File: src/rtl/lupa_reg_scheduler.sv
// LUPA300 SPI register-write scheduler: merges host and auto-exposure writes and issues them
// only inside frame blanking. Optional macro LUPA_REG_COALESCE_EN merges writes by address.
module lupa_reg_scheduler #(
  parameter int QDEPTH        = 4,
  parameter int GUARD_CYC     = 64,
  parameter int MAX_PER_BLANK = 8,
  parameter int TIMEOUT_CYC   = 4096
) (
  input  logic        iCLOCK_80,
  input  logic        iRESET,
  input  logic        Frame_Valid,
  input  logic        host_req,
  input  logic [15:0] host_data,
  output logic        host_ack,
  input  logic        ae_req,
  input  logic [15:0] ae_data,
  output logic        ae_ack,
  output logic        spi_start,
  output logic [15:0] spi_word,
  input  logic        spi_done,
  output logic        blank_open,
  output logic [4:0]  q_level,
  output logic        late_err,
  output logic        tmo_err
);
  localparam int PW = $clog2(QDEPTH);
  localparam int GW = $clog2(GUARD_CYC + 1);
  localparam int IW = $clog2(MAX_PER_BLANK + 1);
  localparam int TW = $clog2(TIMEOUT_CYC + 1);
  localparam logic [GW-1:0] GUARD_MAX = GW'(GUARD_CYC);
  localparam logic [IW-1:0] ISSUE_MAX = IW'(MAX_PER_BLANK);
  localparam logic [TW-1:0] TMO_LAST  = TW'(TIMEOUT_CYC - 1);
  localparam logic [4:0]    LEVEL_MAX = 5'(QDEPTH);

  typedef enum logic [1:0] {S_IDLE, S_ISSUE, S_WAIT} state_t;
  state_t state_reg, state_next;

  logic          fv_meta_reg, fv_s_reg, fv_d_reg;
  logic          fv_fall, fv_rise;
  logic [GW-1:0] guard_reg;
  logic [IW-1:0] issued_reg;
  logic [TW-1:0] tmo_cnt_reg, tmo_cnt_next;
  logic [15:0]   mem_reg [QDEPTH];
  logic [PW-1:0] rd_ptr_reg, wr_ptr_reg, wr_idx, merge_idx;
  logic [4:0]    level_reg;
  logic          rr_ae_reg, late_reg, tmo_reg;
  logic          pick_any, pick_ae, accept, push, pop, tmo_hit, merge;
  logic [15:0]   in_word;

  always_ff @(posedge iCLOCK_80 or posedge iRESET) begin
    if (iRESET) begin
      fv_meta_reg <= 1'b0;
      fv_s_reg    <= 1'b0;
      fv_d_reg    <= 1'b0;
    end else begin
      fv_meta_reg <= Frame_Valid;
      fv_s_reg    <= fv_meta_reg;
      fv_d_reg    <= fv_s_reg;
    end
  end

  assign fv_fall    = fv_d_reg & ~fv_s_reg;
  assign fv_rise    = ~fv_d_reg & fv_s_reg;
  assign blank_open = ~fv_s_reg & (guard_reg == GUARD_MAX) & (issued_reg < ISSUE_MAX);

  // Round-robin only matters under contention; the pointer always moves away from the winner.
  always_comb begin
    pick_any = host_req | ae_req;
    pick_ae  = (host_req & ae_req) ? rr_ae_reg : ae_req;
    in_word  = pick_ae ? ae_data : host_data;
  end

`ifdef LUPA_REG_COALESCE_EN
  logic [QDEPTH-1:0] hit;
  for (genvar gi = 0; gi < QDEPTH; gi++) begin : g_match
    logic [PW-1:0] rel;
    assign rel     = PW'(gi) - rd_ptr_reg;
    // The in-flight head must not change under the upload engine.
    assign hit[gi] = (5'(rel) < level_reg)
                   && !((rel == '0) && (state_reg != S_IDLE))
                   && (mem_reg[gi][15:12] == in_word[15:12]);
  end
  always_comb begin
    merge_idx = '0;
    for (int i = QDEPTH - 1; i >= 0; i--) begin
      if (hit[i]) merge_idx = PW'(i);
    end
  end
  assign merge = |hit;
`else
  assign merge     = 1'b0;
  assign merge_idx = '0;
`endif

  assign accept   = pick_any & ((level_reg < LEVEL_MAX) | merge);
  assign push     = accept & ~merge;
  assign wr_idx   = merge ? merge_idx : wr_ptr_reg;
  assign host_ack = accept & ~pick_ae;
  assign ae_ack   = accept & pick_ae;

  always_ff @(posedge iCLOCK_80) begin
    if (accept) mem_reg[wr_idx] <= in_word;
  end

  always_comb begin
    state_next   = state_reg;
    tmo_cnt_next = tmo_cnt_reg;
    pop          = 1'b0;
    tmo_hit      = 1'b0;
    case (state_reg)
      S_IDLE: begin
        if ((level_reg != '0) && blank_open) state_next = S_ISSUE;
      end
      S_ISSUE: begin
        tmo_cnt_next = '0;
        state_next   = S_WAIT;
      end
      S_WAIT: begin
        if (spi_done) begin
          pop        = 1'b1;
          state_next = ((level_reg > 5'd1) && blank_open) ? S_ISSUE : S_IDLE;
        end else if (tmo_cnt_reg == TMO_LAST) begin
          pop        = 1'b1;
          tmo_hit    = 1'b1;
          state_next = S_IDLE;
        end else begin
          tmo_cnt_next = tmo_cnt_reg + TW'(1);
        end
      end
      default: state_next = S_IDLE;
    endcase
  end

  always_ff @(posedge iCLOCK_80 or posedge iRESET) begin
    if (iRESET) begin
      state_reg   <= S_IDLE;
      tmo_cnt_reg <= '0;
      guard_reg   <= '0;
      issued_reg  <= '0;
      rd_ptr_reg  <= '0;
      wr_ptr_reg  <= '0;
      level_reg   <= '0;
      rr_ae_reg   <= 1'b0;
      late_reg    <= 1'b0;
      tmo_reg     <= 1'b0;
    end else begin
      state_reg   <= state_next;
      tmo_cnt_reg <= tmo_cnt_next;
      if (fv_fall) guard_reg <= '0;
      else if (!fv_s_reg && (guard_reg != GUARD_MAX)) guard_reg <= guard_reg + GW'(1);
      if (fv_fall) issued_reg <= '0;
      else if (spi_start) issued_reg <= issued_reg + IW'(1);
      if (push) wr_ptr_reg <= wr_ptr_reg + PW'(1);
      if (pop) rd_ptr_reg <= rd_ptr_reg + PW'(1);
      case ({push, pop})
        2'b10:   level_reg <= level_reg + 5'd1;
        2'b01:   level_reg <= level_reg - 5'd1;
        default: level_reg <= level_reg;
      endcase
      if (accept) rr_ae_reg <= ~pick_ae;
      if ((state_reg != S_IDLE) && fv_rise) late_reg <= 1'b1;
      if (tmo_hit) tmo_reg <= 1'b1;
    end
  end

  assign spi_start = (state_reg == S_ISSUE);
  assign spi_word  = (state_reg == S_IDLE) ? 16'h0000 : mem_reg[rd_ptr_reg];
  assign q_level   = level_reg;
  assign late_err  = late_reg;
  assign tmo_err   = tmo_reg;

endmodule

File: config.mk
export PLATFORM = asap7
export DESIGN_NAME = lupa_reg_scheduler
export DESIGN_NICKNAME = d
export VERILOG_FILES = /design/src/rtl/lupa_reg_scheduler.sv
export SDC_FILE = /design/constraint.sdc
export NUM_CORES = 1
export LEC_CHECK = 0
export ABC_AREA = 1
export ABC_CLOCK_PERIOD_IN_PS = 322
export BUFFER_PORTS_ARGS = -buffer_cell BUFx2_ASAP7_75t_R
export CAP_MARGIN = 10
export CORE_AREA = 1.2 1.2 14.6 14.8
export CORNER = TC
export DETAILED_ROUTE_END_ITERATION = 16
export DIE_AREA = 0 0 15.8 16
export GPL_TIMING_DRIVEN = 1
export PLACE_DENSITY = 0.69
export SLEW_MARGIN = 20
export SYNTH_ARGS = -nofsm -noshare
export SYNTH_HDL_FRONTEND = slang
export SYNTH_SLANG_ARGS = --single-unit
export TNS_END_PERCENT = 100
File: constraint.sdc
# times in ps, capacitances in fF
create_clock -name iCLOCK_80 -period 322 [get_ports iCLOCK_80]
set_clock_uncertainty 5 [all_clocks]
set_input_delay 32.2 -clock iCLOCK_80 [delete_from_list [all_inputs] [get_ports iCLOCK_80]]
set_output_delay 32.2 -clock iCLOCK_80 [all_outputs]
set_load 5 [all_outputs]
==> summary.md, run 1 <==
| Metric | Value |
|---|---|
| Largest net degree at the start of global routing | `42` |
| Core Area | `176 um^2` |
| Crit. End Element | `primary output` |
| Clk slew on worst S/H paths | `31 ps` |
| Tot Pwr | `1.47 mW` |
| Ports | `65` |
| Post-route design area | `91.2 um^2` |
| Max_slew headroom | `0.576` |
| # DRC | `0` |
| P&R area growth vs syn | `15.2%` |
| Min Tclk post-route | `313 ps` |
| Final setup fails | `0` |
| Crit path arrival time | `276 ps` |
| Synth warnings | `1` |
| Mapped Cells | `594` |
| Critical Path RT | `285 ps` |
| Sequential area share after synthesis | `0.432` |
| Commonest cells in the netlist | `AO21x1 (154), NOR2x1 (89), DFFHQNx1 (64)` |
| GRT Total Usage | `0.0722` |
| RePlAce Congestion | `0.549` |
| Placed instance area | `86.8 um^2` |
| Clock sink count | `105` |
| Total Neg Setup Slack | `0 ps` |
| Nets | `751` |
| Max reg flops | `64` |
| Syn_area_per_cell | `0.133 um^2` |
| CTS Buf Count | `9` |
| Avg WL per Cell | `1.85 um` |
| Endpoints failing hold | `0` |
| Hold Crit Class | `input port to register` |
| Status | `finished, final reports clean` |
| Post-Place Worst Slack | `18.3 ps` |
| Post-route ant nets | `0` |
| RSZ-0062 raised after global routing | `yes` |
| Layout cell share with drive strength beyond 1 | `0.268` |
| WS Path Type | `register to primary output` |
| Post-synth ARST share | `0.390` |
| Most common cell in the synthesized netlist | `AO21x1` |
| Startpoint Class | `register` |
| GRT overflow | `0` |
| Yosys cell types | `32` |
| Synth Register Bits | `105` |
| Diodes inserted | `0` |
| Overall via count from detail_route | `5,465` |
| Max-slew violation count | `0` |
| DR vias/cell | `6.71` |
| Mapped cell area | `79.2 um^2` |
| Number of port buffers | `64` |
| PnR worst setup slack | `8.65 ps` |
| Maximum vdd drop | `0.00444 V` |
| Power Dens Cells | `16,100 nW/um^2` |
| Top cell type's share of synthesized area | `0.236` |
| CTS tree | `built` |
| Crit path max fanout | `7` |
| Worst Tran Pin Value | `136 ps` |
| DP Wirelength | `1040 um` |
| Die height | `16 um` |
| Later-pin clock latency in the skew report | `67 ps` |
| Drt pass-1 iters | `4` |
| Final WL | `1510 um` |
| First-pass GRT wire length | `2400 um` |
| First-iteration detailed-routing DRC count | `130` |
| Fin crit share | `0.973` |
| Root Buffer | `BUFx4` |
| Vias in the first global route | `5,163` |
| CTS Buffer Depth | `2` |
| Reg-to-reg setup timing slack | `15 ps` |
| Starting Density | `0.449` |
| Num rows | `49` |
| Ys flop type | `DFFHQNx1` |
| H-Tree Depth | `3` |
| Pleak | `71.7 nW` |
| Max Clock Freq | `3190 MHz` |
| Max-Cap Viols | `0` |
| Die width | `15.8 um` |
| Cell taking the most area after synthesis | `DFFHQNx1` |
| Top post-synthesis cells by area | `DFFHQNx1 (24%), DFFASRHQNx1 (20%), AO21x1 (17%)` |
| Die area | `253 um^2` |
-- placed cells by master, fill, tap and decap left out, drive strengths merged, types with 13 or more instances in the layout --
cell       synthesis  layout
AO21             164     164
BUF               31     110
NOR2              92      92
DFFHQN            64      64
INV               49      53
DFFASRHQN         41      41
TIEHI              1      41
NAND2             29      29
AND2              26      26
AOI21             25      25
XOR2              15      15
OAI21             15      15
AND3              13      13
-- layer usage --
| layer | up-vias | routed length, um | track usage |
|---|---|---|---|
| M1 | 2158 | - | - |
| M2 | 2951 | 587 | 0.161 |
| M3 | 285 | 727 | 0.143 |
| M4 | 71 | 115 | 0.0150 |
| M5 | 0 | 80 | 0.0333 |
| M6 | 0 | 0 | 0 |
| M7 | - | 0 | 0 |
-- metrics by stage --
step	instances	hold WS, ps	util
2_1_floorplan	634	16.8	-
3_3_place_gp	781	32.7	0.492
3_5_place_dp	781	32.7	0.492
4_1_cts	806	1.59	0.509
5_1_grt	815	0.759	0.517
6_report	815	4.79	0.517
-- final timing paths --
kind	start	end	depth (start not counted)
worst max-delay path	rd_ptr_reg[1]	spi_word[15]	7
worst min-delay path	ae_data[9]	mem_reg[3][9]	3
worst max register to register	q_level[2]	mem_reg[3][3]	8
worst min register to register	fv_meta_reg	fv_s_reg	1
max in group asynchronous	iRESET	tmo_cnt_reg[6]	4
min in group asynchronous	iRESET	q_level[2]	4
-- power breakdown --
group,switching (mW),internal [mW],total (mW)
Combinational,0.244,0.310,0.554
Clock,0.125,0.0906,0.216
Sequential,0.107,0.594,0.701
Total,0.477,0.994,1.47
-- worst max-delay path: stages, from the launching register on --
cell and delay [ps]:
DFFASRHQNx1 63, BUFx6f 24, INVx5 11, BUFx6f 21, AO21x1 22, AO21x1 24
AOI21x1 14, BUFx3 28
-- layout make-up --
class / instances / area, um^2
Fill cell: 900 / 85.2
Multi-Input combinational cell: 408 / 39.6
Sequential cell: 105 / 34.2
Timing Repair Buffer: 99 / 8.69
Tap cell: 98 / 2.86
Inverter: 49 / 2.30
Tie cell: 41 / 1.79
Clock buffer: 11 / 1.43
Clock inverter: 4 / 0.335
-- repair_timing --
item | in CTS | in global routing
hold endpoints to repair | 39 | 0
setup buffers | 6 | 6
gates cloned | 0 | 3
hold buffers | 4 | 0
pin swaps | 1 | 1
setup endpoints to repair | 18 | 21
gates resized for setup | 22 | 19
-- logic make-up (layout without fill, tap and decap cells) --
kind of cell	after synthesis	count (layout)	synth area share
AOI/OAI and AO/OA	216	216	0.259
xor gates and xnor gates	16	16	0.0324
buffers and inverters	80	163	0.0687
DFF	105	105	0.432
other	1	41	0.000552
and+or+nand+nor	176	176	0.207
Note: power is estimated with default switching activity, not from simulation.
==> run 2, diff against run 1 <==
--- a/config.mk
+++ b/config.mk
@@ -9,12 +9,13 @@
 export ABC_CLOCK_PERIOD_IN_PS = 322
 export BUFFER_PORTS_ARGS = -buffer_cell BUFx2_ASAP7_75t_R
 export CAP_MARGIN = 10
-export CORE_AREA = 1.2 1.2 14.6 14.8
+export CORE_AREA = 1 1 14.4 14.6
 export CORNER = TC
 export DETAILED_ROUTE_END_ITERATION = 16
-export DIE_AREA = 0 0 15.8 16
+export DIE_AREA = 0 0 15.4 15.6
 export GPL_TIMING_DRIVEN = 1
 export PLACE_DENSITY = 0.69
+export SETUP_SLACK_MARGIN = 30.0
 export SLEW_MARGIN = 20
 export SYNTH_ARGS = -nofsm -noshare
 export SYNTH_HDL_FRONTEND = slang
==> summary.md, run 2 (synthesis results as in run 1) <==
| Metric | Value |
|---|---|
| Status | `finished, final reports clean` |
| Die height | `15.6 um (-2.5%)` |
| H-Tree Depth | `3 (unchanged)` |
| Clk slew on worst S/H paths | `30 ps (about the same)` |
| Maximum vdd drop | `0.00427 V (-3.9%)` |
| Vias in the first global route | `5,432 (+5.2%)` |
| First-iteration detailed-routing DRC count | `110 (-15%)` |
| Clock sink count | `105 (unchanged)` |
| Starting Density | `0.440 (-0.00898)` |
| DR vias/cell | `6.96 (+3.8%)` |
| Drt pass-1 iters | `3 (-1)` |
| Crit. End Element | `primary output` |
| Max-slew violation count | `0 (unchanged)` |
| Sequential power share | `0.473 (-0.003)` |
| WL M3 | `834 um (+15%)` |
| GRT Total Usage | `0.0856 (+0.0134)` |
| Worst Tran Pin Value | `124 ps (-11.5 ps)` |
| Internal cell power | `990 uW (-0.49%)` |
| RSZ-0062 raised after global routing | `yes` |
| Layout cell share with drive strength beyond 1 | `0.298 (+0.0302)` |
| Critical Path RT | `285 ps (about the same)` |
| Fillers | `922 (+2.4%)` |
| Min Tclk post-route | `314 ps (+0.871 ps)` |
| P&R area growth vs syn | `19.4%` |
| Wl on M2 | `647 um (+10%)` |
| Psw | `502 uW (+5.4%)` |
| Max Clock Freq | `3180 MHz (-0.28%)` |
| Crit path arrival time | `277 ps (about the same)` |
| Diodes inserted | `0 (unchanged)` |
| Worst hold slack | `4.08 ps (-0.716 ps)` |
| Clock share of power | `0.139 (-0.008)` |
| Endpoints failing hold | `0 (unchanged)` |
| Num rows | `50 (+2.0%)` |
| GRT overflow | `0 (unchanged)` |
| Nets | `778 (+3.6%)` |
| DP Wirelength | `1030 um (-1.2%)` |
| Switching Fraction | `0.337 (+0.0127)` |
| Pleak | `77.5 nW (+8.0%)` |
| CTS Buf Count | `9 (unchanged)` |
| Combinational share of power | `0.388 (+0.011)` |
| Number of port buffers | `64 (unchanged)` |
| Commonest non-fill, non-tap cells in the layout | `AO21x1 (154), NOR2x1 (88), DFFHQNx1 (64), BUFx3 (55), BUFx2 (52)` |
| Inst Count DP | `784 (+0.38%)` |
| CTS tree | `built` |
| RePlAce Congestion | `0.536 (-2.4%)` |
| Avg WL per Cell | `2.01 um (+8.2%)` |
| Crit-path cells | `BUFx3 -> INVx4 -> BUFx12f -> AO21x1 -> AO21x1 -> AOI21x1 -> BUFx3` |
| Post-Place Worst Slack | `14.2 ps (-4.08 ps)` |
| Final WL | `1700 um (+12%)` |
| Crit path max fanout | `8 (+1)` |
| Fin crit share | `0.976 (+0.00270)` |
| Die width | `15.4 um (-2.5%)` |
| Ports | `65 (unchanged)` |
| WS Path Type | `register to primary output` |
| Overall via count from detail_route | `5,879 (+7.6%)` |
| Post-route ant nets | `0 (unchanged)` |
| Max_slew headroom | `0.612 (+0.0359)` |
| Reg-to-reg setup timing slack | `26 ps (+11 ps)` |
| CTS Buffer Depth | `2 (unchanged)` |
| Root Buffer | `BUFx4` |
| Layout Cells excl Fill | `845 (+3.7%)` |
| Critical path's slowest cell | `DFFASRHQNx1` |
| Die area | `240 um^2 (-5.0%)` |
| First-pass GRT wire length | `2660 um (+11%)` |
| Post-route design area | `94.6 um^2 (+3.7%)` |
| PnR worst setup slack | `7.78 ps (-0.871 ps)` |
| Later-pin clock latency in the skew report | `68 ps (about the same)` |
| Max-Cap Viols | `0 (unchanged)` |
| Startpoint Class | `register` |
| # DRC | `0 (unchanged)` |
| Core Area | `180 um^2 (+2.0%)` |
| Hold Crit Class | `input port to register` |
| Largest net degree at the start of global routing | `42 (unchanged)` |
| Final setup fails | `0 (unchanged)` |
| Routed wl M4 | `155 um (+35%)` |
| Crit path largest cell delay | `64 ps (about the same)` |
| Max reg flops | `64 (unchanged)` |
| Most common cell after layout, fill and taps aside | `AO21x1` |
| Power Dens Cells | `15,800 nW/um^2 (-2.2%)` |
| Placed instance area | `86.9 um^2 (about the same)` |
[run 2: cell type report]
class | count | area, um^2 | share of cell area
Clock inverter | 4 | 0.321 | 0.00339
Multi-Input combinational cell | 416 | 41.2 | 0.436
Tap cell | 100 | 2.92 | 0.0308
Inverter | 49 | 2.32 | 0.0245
Sequential cell | 105 | 34.2 | 0.362
Timing Repair Buffer | 118 | 10.5 | 0.111
Clock buffer | 12 | 1.31 | 0.0139
Tie cell | 41 | 1.79 | 0.0190
[run 2: what timing repair did]
action	CTS	global route
gates cloned	10	2
resized for setup	57	8
setup buffers	18	9
setup endpoints to repair	76	80
endpoints found under the hold margin	23	5
pin swaps	6	3
hold buffers	4	2
[run 2: power by group through the flow]
stage	Clock, mW	Combinational [mW]	Sequential (mW)
floorplan	0	0.471	0.705
CTS	0.209	0.569	0.703
detailed placement	0	0.520	0.716
global placement	0	0.512	0.714
global route	0.220	0.603	0.715
finish	0.207	0.579	0.706
[run 2: routing by layer]
layer / share of wire / track usage
M2: 0.38 / 0.195
M6: 0 / 0
M4: 0.091 / 0.0184
M3: 0.49 / 0.176
M7: 0 / 0
M5: 0.034 / 0.0275
[run 2: through the flow]
stage          TNS [ps]  power (mW)  utilization
2_1_floorplan         0        1.18            -
3_3_place_gp          0        1.23        0.482
5_1_grt           -23.9        1.54        0.525
4_1_cts               0        1.48        0.517
3_5_place_dp          0        1.24        0.482
6_report              0        1.49        0.525
[run 2: worst max-delay path: cells and delay by family, from the launching register on]
| family | cells | cell delay, ps |
|---|---|---|
| DFF | 1 | 64 |
| buffers and inverters | 4 | 82 |
| AOI/OAI and AO/OA | 3 | 61 |
[run 2: final timing paths]
kind | from | cells after the start | end
worst max-delay path | rd_ptr_reg[1] | 7 | spi_word[8]
worst min-delay path | ae_data[11] | 3 | mem_reg[1][11]
worst max register to register | state_reg[0] | 8 | tmo_cnt_reg[5]
worst min register to register | fv_meta_reg | 1 | fv_s_reg
max in group asynchronous | iRESET | 4 | tmo_err
min in group asynchronous | iRESET | 4 | tmo_cnt_reg[0]
==> run 3, diff against run 2 <==
==> constraint.sdc (replaced) <==
# times in ps, capacitances in fF
create_clock -name iCLOCK_80 -period 322 [get_ports iCLOCK_80]
set_clock_uncertainty 5 [all_clocks]
set_input_delay 48.3 -clock iCLOCK_80 [delete_from_list [all_inputs] [get_ports iCLOCK_80]]
set_output_delay 48.3 -clock iCLOCK_80 [all_outputs]
set_load 5 [all_outputs]
==> summary.md, run 3 (synthesis results as in run 1) <==
| Metric | Value |
|---|---|
| Status | `complete, but fails checks` |
| Failing checks | `setup timing` |
| Routed wl M4 | `184 um (+19%)` |
| Power Dens Cells | `15,600 nW/um^2 (-1.1%)` |
| Fin crit share | `1.03 (+0.0517)` |
| Core Area | `180 um^2 (unchanged)` |
| Drt pass-1 iters | `4 (+1)` |
| Tot Pwr | `1.50 mW (+0.43%)` |
| DP Wirelength | `1040 um (+1.8%)` |
| Post-Place Worst Slack | `13.6 ps (-0.597 ps)` |
| # DRC | `0 (unchanged)` |
| Commonest non-fill, non-tap cells in the layout | `AO21x1 (154), NOR2x1 (86), DFFHQNx1 (64), BUFx3 (64), BUFx2 (48)` |
| Endpoints failing hold | `0 (unchanged)` |
| Max-slew violation count | `0 (unchanged)` |
| DR vias/cell | `6.90 (-0.79%)` |
| First-iteration detailed-routing DRC count | `67 (-39%)` |
| H-Tree Depth | `3 (unchanged)` |
| Die area | `240 um^2 (unchanged)` |
| Later-pin clock latency in the skew report | `69 ps (about the same)` |
| Reg-to-reg setup timing slack | `34 ps (+8 ps)` |
| Max_slew headroom | `0.599 (-0.0131)` |
| Inst Count DP | `785 (+0.13%)` |
| First-pass GRT wire length | `2680 um (+0.60%)` |
| Final Core Density | `0.533 (+0.00810)` |
| Post-route ant nets | `0 (unchanged)` |
| Pleak | `81.0 nW (+4.6%)` |
| CTS Buf Count | `9 (unchanged)` |
| DR top layer | `M5` |
| Critical Path RT | `269 ps (-16 ps)` |
| Diodes inserted | `0 (unchanged)` |
| Layout Cells excl Fill | `851 (+0.71%)` |
| Starting Density | `0.440 (unchanged)` |
| Most common cell after layout, fill and taps aside | `AO21x1` |
| Final WL | `1760 um (+3.6%)` |
| Fillers | `934 (+1.3%)` |
| Max reg flops | `64 (unchanged)` |
| Number of port buffers | `64 (unchanged)` |
| PnR worst setup slack | `-8.88 ps (-16.7 ps)` |
| Startpoint Class | `register` |
| Ports | `65 (unchanged)` |
| RSZ-0062 raised after global routing | `yes` |
| Vias in the first global route | `5,447 (+0.28%)` |
| WS Path Type | `register to primary output` |
| Largest net degree at the start of global routing | `42 (unchanged)` |
| RePlAce Congestion | `0.540 (+0.65%)` |
| GRT overflow | `0 (unchanged)` |
| Final setup fails | `18 (+18)` |
| Worst Tran Pin Value | `128 ps (+4.20 ps)` |
| Crit path arrival time | `278 ps (about the same)` |
| Layout cell share with drive strength beyond 1 | `0.312 (+0.0136)` |
| Die height | `15.6 um (unchanged)` |
| WL M3 | `859 um (+3.0%)` |
| P&R area growth vs syn | `21.3%` |
| CTS Buffer Depth | `2 (unchanged)` |
| Nets | `784 (+0.77%)` |
| CTS tree | `built` |
| Die width | `15.4 um (unchanged)` |
| Max Clock Freq | `3020 MHz (-5.0%)` |
| Clk slew on worst S/H paths | `30 ps (about the same)` |
| Hold Crit Class | `input port to register` |
| Maximum vdd drop | `0.00480 V (+12%)` |
| Avg WL per Cell | `2.06 um (+2.9%)` |
| Min Tclk post-route | `331 ps (+16.7 ps)` |
| Worst hold slack | `6.35 ps (+2.27 ps)` |
| Root Buffer | `BUFx4` |
| Clock sink count | `105 (unchanged)` |
| Num rows | `50 (unchanged)` |
| Crit. End Element | `primary output` |
| Wl on M2 | `645 um (-0.31%)` |
| Crit path max fanout | `8 (unchanged)` |
| Overall via count from detail_route | `5,874 (-0.085%)` |
| Max-Cap Viols | `0 (unchanged)` |
| GRT Total Usage | `0.0860 (+0.000426)` |
## run 3: changes by cell type in the layout (fill, tap and decap cells not counted), sizes merged
cell and change:
BUF +8, INV -1, CKINVDC +1, AND3 -2
## run 3: path summary, 6_finish.rpt
kind / from / end / cells after the start
worst max-delay path: rd_ptr_reg[1] / spi_word[2] / 7
worst max register to register: tmo_cnt_reg[3] / tmo_cnt_reg[7] / 9
worst min register to register: fv_meta_reg / fv_s_reg / 1
max in group asynchronous: iRESET / rr_ae_reg / 3
worst min-delay path: Frame_Valid / fv_meta_reg / 3
min in group asynchronous: iRESET / tmo_cnt_reg[1] / 3
## run 3: power breakdown
part	internal, mW	switching [mW]	total, mW
logic	0.322	0.263	0.585
clock network	0.0738	0.135	0.209
registers	0.594	0.111	0.705
total	0.989	0.509	1.50
## run 3: layout make-up
type | instances | area [um^2] | area share
multi-input combinational | 414 | 41.3 | 0.430
sequential | 105 | 34.2 | 0.356
timing repair buffer | 126 | 11.6 | 0.121
tap | 100 | 2.92 | 0.0304
inverter | 49 | 2.30 | 0.0240
tie | 41 | 1.79 | 0.0187
clock buffer | 12 | 1.22 | 0.0128
clock inverter | 4 | 0.612 | 0.00638
## run 3: through the flow
stage	TNS, ps	cell area, um^2
2_1_floorplan	0	80.9
3_3_place_gp	0	87.0
3_5_place_dp	0	87.0
4_1_cts	-117	94.0
5_1_grt	-298	96.0
6_report	-115	96.0
## run 3: worst max-delay path, stage by stage (launching register included)
cell	delay [ps]
DFFASRHQNx1	64
BUFx3	24
INVx4	11
BUFx6f	22
AO21x1	23
AO21x1	24
AOI21x1	13
BUFx3	27
## run 3: timing repair
item                                   4_1_cts  5_1_grt
hold buffers                                 2        0
endpoints found under the hold margin        1        0
cloned                                      10        2
setup endpoints to repair                   78       93
resized for setup                           61       15
setup buffers                               21       15
pin swaps                                    3       12
## run 3: layer usage
| layer | vias up | track usage |
|---|---|---|
| M1 | 2237 | - |
| M2 | 3193 | 0.193 |
| M3 | 374 | 0.177 |
| M4 | 70 | 0.0204 |
| M5 | 0 | 0.0293 |
| M6 | 0 | 0 |
| M7 | - | 0 |
